--- config.mk ---
export PLATFORM = ihp-sg13g2
export DESIGN_NAME = matrix_result_collector
export DESIGN_NICKNAME = d
export VERILOG_FILES = /design/src/rtl/matrix_pkg.sv /design/src/rtl/matrix_bank.sv /design/src/rtl/matrix_result_collector.sv
export SDC_FILE = /design/constraint.sdc
export NUM_CORES = 1
export LEC_CHECK = 0
export BUFFER_PORTS_ARGS = -buffer_cell sg13g2_buf_2
export CAP_MARGIN = 5
export CORE_UTILIZATION = 53
export CTS_CLUSTER_SIZE = 4
export DETAILED_ROUTE_END_ITERATION = 16
export HOLD_SLACK_MARGIN = 0.05
export PLACE_DENSITY = 0.9
export SETUP_SLACK_MARGIN = 0.1
export SYNTH_ARGS = -nofsm -noshare
export SYNTH_HDL_FRONTEND = slang
export SYNTH_SLANG_ARGS = --single-unit
--- constraint.sdc ---
create_clock -name clk -period 11.6 [get_ports clk]
set_clock_uncertainty 0.15 [all_clocks]
set_input_delay 1.16 -clock clk [delete_from_list [all_inputs] [get_ports clk]]
set_output_delay 1.16 -clock clk [all_outputs]
set_load 0.005 [all_outputs]
--- src/rtl/matrix_pkg.sv ---
// Shared definitions for the matrix result collector.
// Holds the matrix geometry, the element index type used for bank addressing
// and read-back, and the per-bank state enum.
package matrix_pkg;

    localparam int ROWS  = 3;
    localparam int COLS  = 3;
    localparam int WIDTH = 32;
    localparam int ELEMS = ROWS * COLS;

    // Element index: wide enough for 0..ELEMS-1 plus out-of-range read indices.
    typedef logic [3:0] elem_idx_t;

    typedef enum logic [1:0] {
        EMPTY   = 2'd0,
        FILLING = 2'd1,
        FULL    = 2'd2
    } bank_state_t;

endpackage

--- src/rtl/matrix_bank.sv ---
// One matrix bank: an ELEMS x WIDTH register file.
// Ports:
//   clk, reset       clock, asynchronous active-high reset (clears contents)
//   we, idx, data    write port, element idx <= data when we
//   rdIdx, rdData    indexed read, 0 when rdIdx >= ELEMS
//   flat             all elements, element k at [k*WIDTH +: WIDTH]
module matrix_bank
    import matrix_pkg::*;
#(
    parameter int BW = WIDTH,
    parameter int BN = ELEMS
) (
    input  logic              clk,
    input  logic              reset,
    input  logic              we,
    input  elem_idx_t         idx,
    input  logic [BW-1:0]     data,
    input  elem_idx_t         rdIdx,
    output logic [BW-1:0]     rdData,
    output logic [BN*BW-1:0]  flat
);

    localparam elem_idx_t LIMIT = elem_idx_t'(BN);

    logic [BW-1:0] mem [BN];

    always_ff @(posedge clk or posedge reset) begin
        if (reset) begin
            for (int k = 0; k < BN; k++) begin
                mem[k] <= '0;
            end
        end else if (we) begin
            mem[idx] <= data;
        end
    end

    always_comb begin
        rdData = '0;
        if (rdIdx < LIMIT) begin
            rdData = mem[rdIdx];
        end
    end

    for (genvar k = 0; k < BN; k++) begin : g_flat
        assign flat[k*BW +: BW] = mem[k];
    end

endmodule

--- src/rtl/matrix_result_collector.sv ---
// Matrix result collector: reassembles a row-major element stream into
// complete ROWS x COLS matrices, double-buffered across banks A and B.
// Ports:
//   clk, reset           clock, asynchronous active-high reset
//   clear                synchronous flush of the partially filled bank
//   eleValid/eleIn       element input, eleReady = room in the fill bank
//   matValid/matReady    output matrix handshake
//   matOut               flat output matrix, 0 while !matValid
//   rdIdx/rdEle          indexed read of the output bank, 0 if out of range
//   matCount             matrices delivered, wraps at 256
//
// Handshakes: a transfer happens on a rising edge where valid && ready are
// both 1. Valid never depends on ready; a held matrix (matValid && !matReady)
// keeps matOut stable until it is taken.
module matrix_result_collector
    import matrix_pkg::*;
#(
    parameter int ROWS  = matrix_pkg::ROWS,
    parameter int COLS  = matrix_pkg::COLS,
    parameter int WIDTH = matrix_pkg::WIDTH
) (
    input  logic                       clk,
    input  logic                       reset,
    input  logic                       clear,
    input  logic                       eleValid,
    input  logic [WIDTH-1:0]           eleIn,
    output logic                       eleReady,
    output logic                       matValid,
    input  logic                       matReady,
    output logic [ROWS*COLS*WIDTH-1:0] matOut,
    input  elem_idx_t                  rdIdx,
    output logic [WIDTH-1:0]           rdEle,
    output logic [7:0]                 matCount
);

    localparam int        NELEM    = ROWS * COLS;
    localparam elem_idx_t LAST_IDX = elem_idx_t'(NELEM - 1);

    logic [1:0]  full;      // bit 0 = bank A, bit 1 = bank B
    logic        fillPtr;   // 0 = A
    logic        outPtr;    // 0 = A
    elem_idx_t   wIdx;

    // Observable per-bank state, derived from the full flags and fill progress.
    bank_state_t bankState [2];

    always_comb begin
        for (int b = 0; b < 2; b++) begin
            bankState[b] = EMPTY;
            if (full[b]) begin
                bankState[b] = FULL;
            end else if ((fillPtr == b[0]) && (wIdx != '0)) begin
                bankState[b] = FILLING;
            end
        end
    end

    assign eleReady = (bankState[fillPtr] != FULL);
    assign matValid = (bankState[outPtr] == FULL);

    // An element coinciding with clear is dropped.
    logic accept, fillDone, pop;
    assign accept   = eleValid && eleReady && !clear;
    assign fillDone = accept && (wIdx == LAST_IDX);
    assign pop      = matValid && matReady;

    // The fill bank is never full and the output bank is always full when
    // popped, so set and clear below always target different banks.
    logic [1:0] setMask, clrMask;
    assign setMask = {fillDone &  fillPtr, fillDone & ~fillPtr};
    assign clrMask = {pop      &  outPtr,  pop      & ~outPtr};

    always_ff @(posedge clk or posedge reset) begin
        if (reset) begin
            full     <= '0;
            fillPtr  <= 1'b0;
            outPtr   <= 1'b0;
            wIdx     <= '0;
            matCount <= '0;
        end else begin
            full <= (full | setMask) & ~clrMask;
            if (clear) begin
                wIdx <= '0;
            end else if (accept) begin
                if (fillDone) begin
                    wIdx    <= '0;
                    fillPtr <= ~fillPtr;
                end else begin
                    wIdx <= wIdx + elem_idx_t'(1);
                end
            end
            if (pop) begin
                outPtr   <= ~outPtr;
                matCount <= matCount + 8'd1;
            end
        end
    end

    logic [NELEM*WIDTH-1:0] flatA, flatB;
    logic [WIDTH-1:0]       rdA, rdB;

    matrix_bank #(.BW(WIDTH), .BN(NELEM)) bankA (
        .clk    (clk),
        .reset  (reset),
        .we     (accept && !fillPtr),
        .idx    (wIdx),
        .data   (eleIn),
        .rdIdx  (rdIdx),
        .rdData (rdA),
        .flat   (flatA)
    );

    matrix_bank #(.BW(WIDTH), .BN(NELEM)) bankB (
        .clk    (clk),
        .reset  (reset),
        .we     (accept && fillPtr),
        .idx    (wIdx),
        .data   (eleIn),
        .rdIdx  (rdIdx),
        .rdData (rdB),
        .flat   (flatB)
    );

    // Bank contents survive a pop, so outputs are masked while nothing is held.
    assign matOut = matValid ? (outPtr ? flatB : flatA) : '0;
    assign rdEle  = matValid ? (outPtr ? rdB : rdA) : '0;

endmodule

==> flow_metrics.env, run 1 <==
export IMPL_max_vdd_ir_drop_mv=3.44
export IMPL_postCtsSetupBuffers=0
export IMPL_dieHeight_um=355
export IMPL_dr_total_vias=21900
export IMPL_worstPathRequired_ns=10.29
export IMPL_holdCritPathClass="reg2reg"
export IMPL_drv_fanout=1
export IMPL_clock_sinks=592
export IMPL_n_antenna_cell=0
export IMPL_min_period_ns=4.60
export IMPL_h_tree_depth=5
export IMPL_rows=84
export IMPL_cts_clk_slew_worst_paths_ns=0.02
export IMPL_syn_nets=2322
export IMPL_metal3_length_mm=64.4
export IMPL_p_leak_nw=2880
export IMPL_gr_usage_all_layers_pct=13.7
export IMPL_synthCells=2281
export IMPL_overflow=0
export IMPL_max_slew_margin_pct=79.4
export IMPL_wl_metal2_mm=65.8
export IMPL_wl_per_cell_um=45.5
export IMPL_cts_resized=0
export IMPL_gp_congestion=0.588
export IMPL_maxSlewViolCount=0
export IMPL_routed_wl_metal4_mm=5.18
export IMPL_setup_viol=0
export IMPL_antenna_found_initial=0
export IMPL_fmax_mhz=218
export IMPL_min_period_over_period_pct=39.6
export IMPL_power_total_mw=7.57
export IMPL_tightest_slew_ns=0.517
export IMPL_grt_pass1_wl_mm=197
export IMPL_rsz0062_at_grt="false"
export IMPL_hpwl_mm=95.1
export IMPL_final_antenna_net_count=0
export IMPL_dieArea_mm2=0.126
export IMPL_utilization_pct=65.8
export IMPL_synth_warnings=1
export IMPL_vias_per_cell=7.35
export IMPL_drive_gt1_share_pct=19.7
export IMPL_layout_common_cells="867 x mux2_1, 592 x dfrbpq_1, 375 x buf_1"
export IMPL_holdBufCountCts=0
export IMPL_finalWirelength_mm=136
export IMPL_syn_cell_area_mm2=0.0543
export IMPL_dr_pass1_iters=5
export IMPL_violations="fanout limit"
export IMPL_synth_flop_cell="dfrbpq_1"
export IMPL_nets=3008
export IMPL_drt_initial_drc_count=1666
export IMPL_area_growth_pct=23.0
export IMPL_port_buffers=370
export IMPL_grt_pass1_vias=22800
export IMPL_tns_ns=0
export IMPL_coreArea_mm2=0.102
export IMPL_powerDensity_mw_per_mm2=113
export IMPL_drv_cap=0
export IMPL_crit_path_max_fanout=8
export IMPL_die_w_um=355
export IMPL_crit_path_end_kind="output port"
export IMPL_syn_area_per_cell_um2=23.8
export IMPL_tap_cell_count=0
export IMPL_root_buffer="buf_16"
export IMPL_cts_buffers=197
export IMPL_grt_max_degree=17
export IMPL_ys_seq_elements=592
export IMPL_clk_latency_ns=0.40
export IMPL_cts_buffer_depth=4
export IMPL_synth_seq_area_share_pct=53.4
export IMPL_start_kind="input port"
export IMPL_status="finished, violations left"
export IMPL_arrival_ns=3.29
export IMPL_ys_types=33
export IMPL_crit_type="in2out"
export IMPL_hold_viol=0
export IMPL_initial_utilization_pct=53.5
export IMPL_layout_commonest_cell="mux2_1"
export IMPL_cts_tree="done"
export IMPL_io_pins=371
export IMPL_drc=0
-- per-stage QoR --
step                hold WS [ns]  setup slack (ns)  std cells  instance area [um2]
floorplan                  0.118             0.150       2281                54300
global placement           0.122              7.19       2768                57300
detailed placement         0.124              7.15       2768                57300
global route               0.148              6.88       2977                66800
CTS                        0.132              7.10       2977                66800
finish                     0.137              7.00       2977                66800
-- sequential cells by signal, summed over array words and instances (netlist names) --
signal / cells
bankA.flat: 288
bankB.flat: 288
fillPtr: 1
full: 2
matCount: 8
outPtr: 1
wIdx: 4
-- logic make-up after synthesis --
family	Yosys count	share of synthesized area (%)
AOI/OAI and AO/OA	169	3.58
DFF	592	53.4
buffers and inverters	265	5.71
xor gates and xnor gates	10	0.267
muxes	899	31.2
and+or+nand+nor	346	5.84
-- report_power, final --
| part | switching, mW | total, mW | internal [mW] |
|---|---|---|---|
| clock | 0.933 | 3.55 | 2.61 |
| sequential | 0.115 | 3.27 | 3.15 |
| combinational | 0.373 | 0.752 | 0.379 |
| total | 1.42 | 7.57 | 6.14 |
-- routing by layer --
metal / global-route usage (%) / up-vias / part of all wire, %
Metal5: 0 / - / 0.11
Metal2: 32.5 / 11000 / 49
Metal3: 22.9 / 847 / 48
Metal4: 0.395 / 20 / 3.8
Metal1: - / 9993 / -
-- synthesized netlist by cell type, drive strengths merged, types with 5 or more instances --
library cell | count | area [um2]
a21o | 33 | 419
a21oi | 34 | 308
a221oi | 32 | 464
a22oi | 65 | 705
and2 | 294 | 2670
buf | 258 | 3060
dfrbpq | 592 | 29000
inv | 7 | 38.1
mux2 | 867 | 15700
mux4 | 32 | 1220
nand2 | 21 | 152
nor2 | 5 | 39.9
nor3 | 5 | 59.9
o21ai | 5 | 45.4
xnor2 | 9 | 131
-- worst max-delay path, stage by stage --
cell,delay (ns)
buf_2,0.10
nor2_1,0.32
buf_1,0.18
buf_1,0.23
buf_1,0.31
buf_1,0.28
buf_1,0.22
a22oi_1,0.12
a221oi_1,0.15
a21o_1,0.12
buf_2,0.08
-- layout make-up --
class                           count  area (um2)
Multi-Input combinational cell   1424       22200
Sequential cell                   592       29000
Clock buffer                      209        9480
Fill cell                        4021       34700
Timing Repair Buffer              745        6080
Inverter                            7        38.1
-- worst paths after layout --
| check | startpoint | to | slack [ns] | depth (start not counted) |
|---|---|---|---|---|
| min in group asynchronous | reset | bankA.flat[160] | 0.97 | 2 |
| setup reg to reg | outPtr | matCount[7] | 9.20 | 8 |
| hold reg to reg | matCount[7] | matCount[7] | 0.14 | 1 |
| hold / removal | matCount[7] | matCount[7] | 0.14 | 1 |
| setup / recovery | rdIdx[0] | rdEle[22] | 7.00 | 11 |
| max in group asynchronous | reset | bankB.flat[177] | 7.97 | 11 |
No activity file was read; power rests on OpenSTA's default activity.
==> run 2, diff against run 1 <==
--- a/config.mk
+++ b/config.mk
@@ -7,11 +7,11 @@
 export LEC_CHECK = 0
 export BUFFER_PORTS_ARGS = -buffer_cell sg13g2_buf_2
 export CAP_MARGIN = 5
-export CORE_UTILIZATION = 53
+export CORE_UTILIZATION = 57
 export CTS_CLUSTER_SIZE = 4
 export DETAILED_ROUTE_END_ITERATION = 16
 export HOLD_SLACK_MARGIN = 0.05
-export PLACE_DENSITY = 0.9
+export PLACE_DENSITY = 0.91
 export SETUP_SLACK_MARGIN = 0.1
 export SYNTH_ARGS = -nofsm -noshare
 export SYNTH_HDL_FRONTEND = slang
==> constraint.sdc (replaced) <==
create_clock -name clk -period 4.7 [get_ports clk]
set_clock_uncertainty 0.15 [all_clocks]
set_input_delay 0.47 -clock clk [delete_from_list [all_inputs] [get_ports clk]]
set_output_delay 0.47 -clock clk [all_outputs]
set_load 0.005 [all_outputs]
==> run 2 against run 1 <==
The flow still finishes with violations (fanout limit). Cell count rose by 0.30%. Largest power group unchanged. Die area fell by 6.3%. Critical path depth rose by 1. Global-route usage rose by 1.4 points. Clock-buffer cell count did not move. Non-clock buffer count rose by 9. Setup slack got worse by 6.0 ns. Power rose by 150%. Wire length rose by 3.4%. Register-to-register slack got worse by 6.9 ns. Cell area rose by 0.12%. Utilization rose by 5.1 points.
==> flow_metrics.env, run 2 (synthesis results as in run 1) <==
export IMPL_layout_commonest_cell="mux2_1"
export IMPL_max_slew_margin_pct=78.8
export IMPL_n_antenna_cell=0
export IMPL_crit_path_max_fanout=8
export IMPL_clock_sinks=592
export IMPL_vias_per_cell=7.61
export IMPL_routed_wl_metal4_mm=10.5
export IMPL_layout_setup_ws_ns=0.967
export IMPL_dr_total_vias=22700
export IMPL_final_area_mm2=0.0669
export IMPL_rows=81
export IMPL_status="finished, violations left"
export IMPL_nets=3017
export IMPL_h_tree_depth=5
export IMPL_wl_per_cell_um=46.9
export IMPL_setup_viol=0
export IMPL_port_buffers=370
export IMPL_gp_congestion=0.585
export IMPL_drive_gt1_share_pct=19.7
export IMPL_post_dp_cell_area_mm2=0.0574
export IMPL_violations="fanout limit"
export IMPL_drt_initial_drc_count=1720
export IMPL_crit_type="reg2out"
export IMPL_coreArea_mm2=0.0944
export IMPL_finalWirelength_mm=140
export IMPL_powerDensity_mw_per_mm2=279
export IMPL_arrival_ns=3.11
export IMPL_crit_path_end_kind="output port"
export IMPL_max_vdd_ir_drop_mv=2.12
export IMPL_maxSlewViolCount=0
export IMPL_overflow=0
export IMPL_fmax_mhz=268
export IMPL_cts_buffers=197
export IMPL_layout_common_cells="867 x mux2_1, 592 x dfrbpq_1, 381 x buf_1"
export IMPL_cts_tree="done"
export IMPL_die_w_um=344
export IMPL_hpwl_mm=96.6
export IMPL_start_kind="flop"
export IMPL_initial_utilization_pct=57.6
export IMPL_grt_max_degree=17
export IMPL_place_ws_ns=1.54
export IMPL_postCtsSetupBuffers=0
export IMPL_drv_cap=0
export IMPL_holdCritPathClass="reg2reg"
export IMPL_dieArea_mm2=0.118
export IMPL_min_period_ns=3.73
export IMPL_io_pins=371
export IMPL_dieHeight_um=344
export IMPL_wl_metal2_mm=71.1
export IMPL_cts_clk_slew_worst_paths_ns=0.02
export IMPL_grt_pass1_wl_mm=203
export IMPL_area_growth_pct=23.2
export IMPL_r2r_slack_ns=2.35
export IMPL_grt_pass1_vias=23300
export IMPL_antenna_found_initial=0
export IMPL_fillers=3356
export IMPL_worstPathRequired_ns=4.08
export IMPL_drc=0
export IMPL_rsz0062_at_grt="false"
export IMPL_min_period_over_period_pct=79.4
export IMPL_p_leak_nw=2450
export IMPL_cts_buffer_depth=4
export IMPL_root_buffer="buf_16"
export IMPL_gr_usage_all_layers_pct=15.1
export IMPL_tightest_slew_ns=0.531
export IMPL_final_antenna_net_count=0
export IMPL_hold_viol=0
export IMPL_clk_latency_ns=0.39
export IMPL_tap_cell_count=0
export IMPL_tns_ns=0
export IMPL_drv_fanout=1
export IMPL_metal3_length_mm=58.3
export IMPL_dr_pass1_iters=5
[run 2: changes by cell type in the layout (fill, tap and decap cells not counted), sizes merged]
cell         change
dlygate4sd3      +1
buf              +8
[run 2: worst max-delay path, stage by stage, from the launching register on]
cell and delay [ns]:
dfrbpq_1 0.20, buf_1 0.19, buf_1 0.28, buf_1 0.27
buf_1 0.30, buf_1 0.24, buf_1 0.24, buf_1 0.29
mux2_1 0.25, a22oi_1 0.11, a221oi_1 0.11, a21o_1 0.15
buf_2 0.09
[run 2: layout make-up]
class	count	area, um2	area share, %
Clock buffer	209	9480	14.2
Sequential cell	592	29000	43.4
Inverter	7	43.5	0.0651
Multi-Input combinational cell	1424	22200	33.2
Timing Repair Buffer	754	6160	9.20
[run 2: timing repair]
item                      4_1_cts  5_1_grt
resized for setup               0        0
hold buffers                    1        0
hold endpoints to repair        2        0
[run 2: where the power goes]
group          switching [mW]  internal (mW)
Sequential              0.298           7.78
Clock                    2.31           6.44
Combinational           0.896          0.935
[run 2: path summary, 6_finish.rpt]
kind	from	end	depth (start not counted)
min in group asynchronous	reset	bankA.flat[224]	2
max in group asynchronous	reset	bankB.flat[169]	8
worst max register to register	wIdx[2]	bankA.flat[109]	7
worst max-delay path	outPtr	rdEle[13]	12
worst min-delay path	matCount[7]	matCount[7]	1
worst min register to register	matCount[7]	matCount[7]	1
[run 2: layer usage]
metal,global-route usage (%),up-vias,share of wire (%)
Metal4,1.87,23,7.5
Metal3,22.4,1207,42
Metal1,-,10000,-
Metal2,37.8,11500,51
Metal5,0.0786,-,0.18
[run 2: stage by stage]
stage / util, % / hold slack [ns] / instances / total power [mW]
2_1_floorplan: - / 0.118 / 2281 / 9.35
3_3_place_gp: 60.8 / 0.120 / 2776 / 9.73
3_5_place_dp: 60.8 / 0.122 / 2776 / 9.82
4_1_cts: 70.9 / 0.0826 / 2986 / 18.6
5_1_grt: 70.9 / 0.0781 / 2986 / 19.0
6_report: 70.9 / 0.133 / 2986 / 18.7
==> run 3, diff against run 2 <==
--- a/config.mk
+++ b/config.mk
@@ -5,6 +5,7 @@
 export SDC_FILE = /design/constraint.sdc
 export NUM_CORES = 1
 export LEC_CHECK = 0
+export ABC_AREA = 1
 export BUFFER_PORTS_ARGS = -buffer_cell sg13g2_buf_2
 export CAP_MARGIN = 5
 export CORE_UTILIZATION = 57
==> constraint.sdc (replaced) <==
create_clock -name clk -period 3.44 [get_ports clk]
set_clock_uncertainty 0.15 [all_clocks]
set_input_delay 0.344 -clock clk [delete_from_list [all_inputs] [get_ports clk]]
set_output_delay 0.344 -clock clk [all_outputs]
set_load 0.005 [all_outputs]
==> run 3 against run 2 <==
Flip-flop and latch count did not move. Largest power group unchanged. Sequential power is 35% higher. Global-route usage rose by 1.2 points. Hold slack got worse by 0.023 ns. Critical path type unchanged. Clock power grew 37%. Combinational power grew to 2.7 times the previous value. The flow still finishes with violations (fanout limit).
==> flow_metrics.env, run 3 <==
export IMPL_crit_type="reg2out"
export IMPL_drc=0
export IMPL_die_w_um=348
export IMPL_holdCritPathClass="in2reg"
export IMPL_yosys_area_share_simple_pct=23.1
export IMPL_ys_top_cells_by_area="dfrbpq_1 52%, nand2_1 15%, o21ai_1 12%, a21oi_1 3.7%, nand3_1 3.2%"
export IMPL_post_dp_cell_area_mm2=0.0596
export IMPL_dr_total_vias=32300
export IMPL_final_area_mm2=0.0695
export IMPL_tns_ns=0
export IMPL_worstPathRequired_ns=2.95
export IMPL_synth_compound_area_share_pct=16.5
export IMPL_crit_buf_inv=8
export IMPL_ys_seq_elements=592
export IMPL_dr_pass1_iters=5
export IMPL_grt_pass1_wl_mm=231
export IMPL_synth_flop_cell="dfrbpq_1"
export IMPL_cts_clk_slew_worst_paths_ns=0.02
export IMPL_start_kind="flop"
export IMPL_cp_cell_sequence="buf_1 > buf_1 > buf_1 > buf_2 > buf_1 > buf_1 > buf_1 > nand2_1 > nand3_1 > nand3_1 > nand2_1 > nand2_1 > nand2_1 > nand2_1 > a21oi_1 > buf_2"
export IMPL_synth_most_common_cell="nand2_1"
export IMPL_pwr_share_clk_pct=43.1
export IMPL_p_int_mw=20.9
export IMPL_ys_types=25
export IMPL_tightest_slew_ns=0.650
export IMPL_power_switching_mw=6.85
export IMPL_area_growth_pct=24.1
export IMPL_clk_latency_ns=0.40
export IMPL_multi_input_area_mm2=0.0223
export IMPL_root_buffer="buf_16"
export IMPL_wl_metal2_mm=74.5
export IMPL_metal3_length_mm=63.7
export IMPL_arrival_ns=2.63
export IMPL_drt_initial_drc_count=3287
export IMPL_p_leak_nw=2380
export IMPL_gp_congestion=0.565
export IMPL_clock_sinks=592
export IMPL_syn_nets=3771
export IMPL_violations="fanout limit"
export IMPL_hpwl_mm=109
export IMPL_n_antenna_cell=0
export IMPL_maxSlewViolCount=0
export IMPL_crit_path_end_kind="output port"
export IMPL_yosysTopAreaCell="dfrbpq_1"
export IMPL_rsz0062_at_grt="false"
export IMPL_dieHeight_um=348
export IMPL_min_period_over_period_pct=90.9
export IMPL_final_antenna_net_count=0
export IMPL_antenna_found_initial=0
export IMPL_drv_cap=0
export IMPL_hold_viol=0
export IMPL_gr_usage_all_layers_pct=16.3
export IMPL_status="finished, violations left"
export IMPL_io_pins=371
export IMPL_vias_per_cell=7.03
export IMPL_nets=4626
export IMPL_setup_viol=0
export IMPL_synthCells=3730
export IMPL_pwr_share_comb_pct=17.6
export IMPL_routed_wl_metal4_mm=18.7
export IMPL_netlist_area_leader_share_pct=51.8
export IMPL_swShare_pct=24.7
export IMPL_layout_commonest_cell="nand2_1"
export IMPL_wl_per_cell_um=34.2
export IMPL_path_delay_family="buffers and inverters"
export IMPL_crit_top_cell="buf_1"
export IMPL_layout_common_cells="1174 x nand2_1, 743 x o21ai_1, 592 x dfrbpq_1"
export IMPL_min_period_ns=3.13
export IMPL_power_frac_seq_pct=39.3
export IMPL_dieArea_mm2=0.121
export IMPL_cts_buffer_depth=4
export IMPL_powerDensity_mw_per_mm2=399
export IMPL_crit_path_max_fanout=8
export IMPL_synth_warnings=1
export IMPL_cts_buffers=197
export IMPL_fillers=3854
export IMPL_h_tree_depth=5
export IMPL_synth_top_cells_by_count="1174 x nand2_1, 743 x o21ai_1, 592 x dfrbpq_1, 227 x a21oi_1, 196 x nand3_1"
export IMPL_grt_pass1_vias=30100
export IMPL_initial_utilization_pct=57.7
export IMPL_tap_cell_count=0
export IMPL_critPathSlowestCell="dfrbpq_1"
export IMPL_synth_comb_area_leader="simple AND/OR/NAND/NOR gates"
export IMPL_seq_area_mm2=0.0290
export IMPL_syn_cell_area_mm2=0.0560
export IMPL_rows=82
export IMPL_muxShareOfSynthArea_pct=0
export IMPL_max_slew_margin_pct=74.1
export IMPL_drive_gt1_share_pct=13.4
export IMPL_coreArea_mm2=0.0970
export IMPL_drv_fanout=1
export IMPL_synth_xor_area_share_pct=0.181
export IMPL_grt_max_degree=17
export IMPL_max_stage_delay_ns=0.24
export IMPL_finalWirelength_mm=157
export IMPL_fmax_mhz=320
export IMPL_max_vdd_ir_drop_mv=11.6
export IMPL_cts_tree="done"
export IMPL_overflow=0
export IMPL_port_buffers=370
export IMPL_synth_seq_area_share_pct=51.8
export IMPL_syn_area_per_cell_um2=15.0
run 3: cell types whose count changed after synthesis, moves of 193 or more:
cell / change
mux2_1: -867
a21oi_1: +193
nand3_1: +193
o21ai_1: +738
and2_1: -292
nand2_1: +1153
run 3: worst register-to-register path, stage by stage, from the launching register on:
cell,delay (ns)
dfrbpq_1,0.20
o21ai_1,0.27
nand2_2,0.13
nor3_1,0.31
buf_1,0.22
nand2_1,0.24
buf_1,0.24
buf_1,0.21
buf_1,0.21
o21ai_1,0.14
run 3: metrics by stage:
stage / power, mW / worst slack, ns / util, % / std cells / hold WS, ns
6_report: 27.7 / 0.313 / 71.6 / 4595 / 0.110
5_1_grt: 28.4 / 0.140 / 71.6 / 4595 / 0.0522
4_1_cts: 27.5 / 0.286 / 71.6 / 4592 / 0.0541
3_5_place_dp: 15.4 / 0.842 / 61.4 / 4359 / 0.127
3_3_place_gp: 15.3 / 0.857 / 61.4 / 4359 / 0.121
2_1_floorplan: 13.6 / 0.207 / - / 3730 / 0.115
run 3: logic make-up after synthesis:
family | after synthesis
flip-flops | 592
AO/OA/AOI/OAI | 1003
buffers and inverters | 436
XOR/XNOR | 7
AND/OR/NAND/NOR | 1692
run 3: final cells by class:
class                           instances  area share [%]
Clock buffer                          209            13.6
Inverter                              114           0.903
Multi-Input combinational cell       2702            32.1
Sequential cell                       592            41.7
Timing Repair Buffer                  978            11.7
run 3: what timing repair did:
item                                    CTS  global route
endpoints found under the setup margin    0             1
setup buffers                             0             0
hold endpoints to repair                 70             5
hold buffers                             24             3
gates resized for setup                   0             1
run 3: worst paths after layout:
kind                             startpoint               to  slack, ns  depth (start not counted)
worst max-delay path                 outPtr        rdEle[16]       0.31                         16
worst min-delay path              eleIn[19]   bankB.flat[19]       0.11                          3
worst max register to register      fillPtr  bankA.flat[160]       0.96                          9
worst min register to register  matCount[7]      matCount[7]       0.13                          1
max in group asynchronous             reset   bankA.flat[66]       1.58                          8
min in group asynchronous             reset  bankB.flat[201]       0.41                          3
run 3: layer usage:
metal | GRT usage (%) | vias up | part of all wire, %
Metal5 | 0 | - | 0.25
Metal1 | - | 14400 | -
Metal2 | 41.5 | 15200 | 47
Metal3 | 23.3 | 2554 | 40
Metal4 | 2.48 | 58 | 12
run 3: power groups by stage:
stage | registers [mW] | clock network (mW) | logic (mW)
floorplan | 10.9 | 0 | 2.78
global placement | 10.9 | 0 | 4.37
detailed placement | 10.9 | 0 | 4.49
CTS | 10.9 | 11.9 | 4.72
global route | 11.0 | 12.2 | 5.24
finish | 10.9 | 12.0 | 4.87
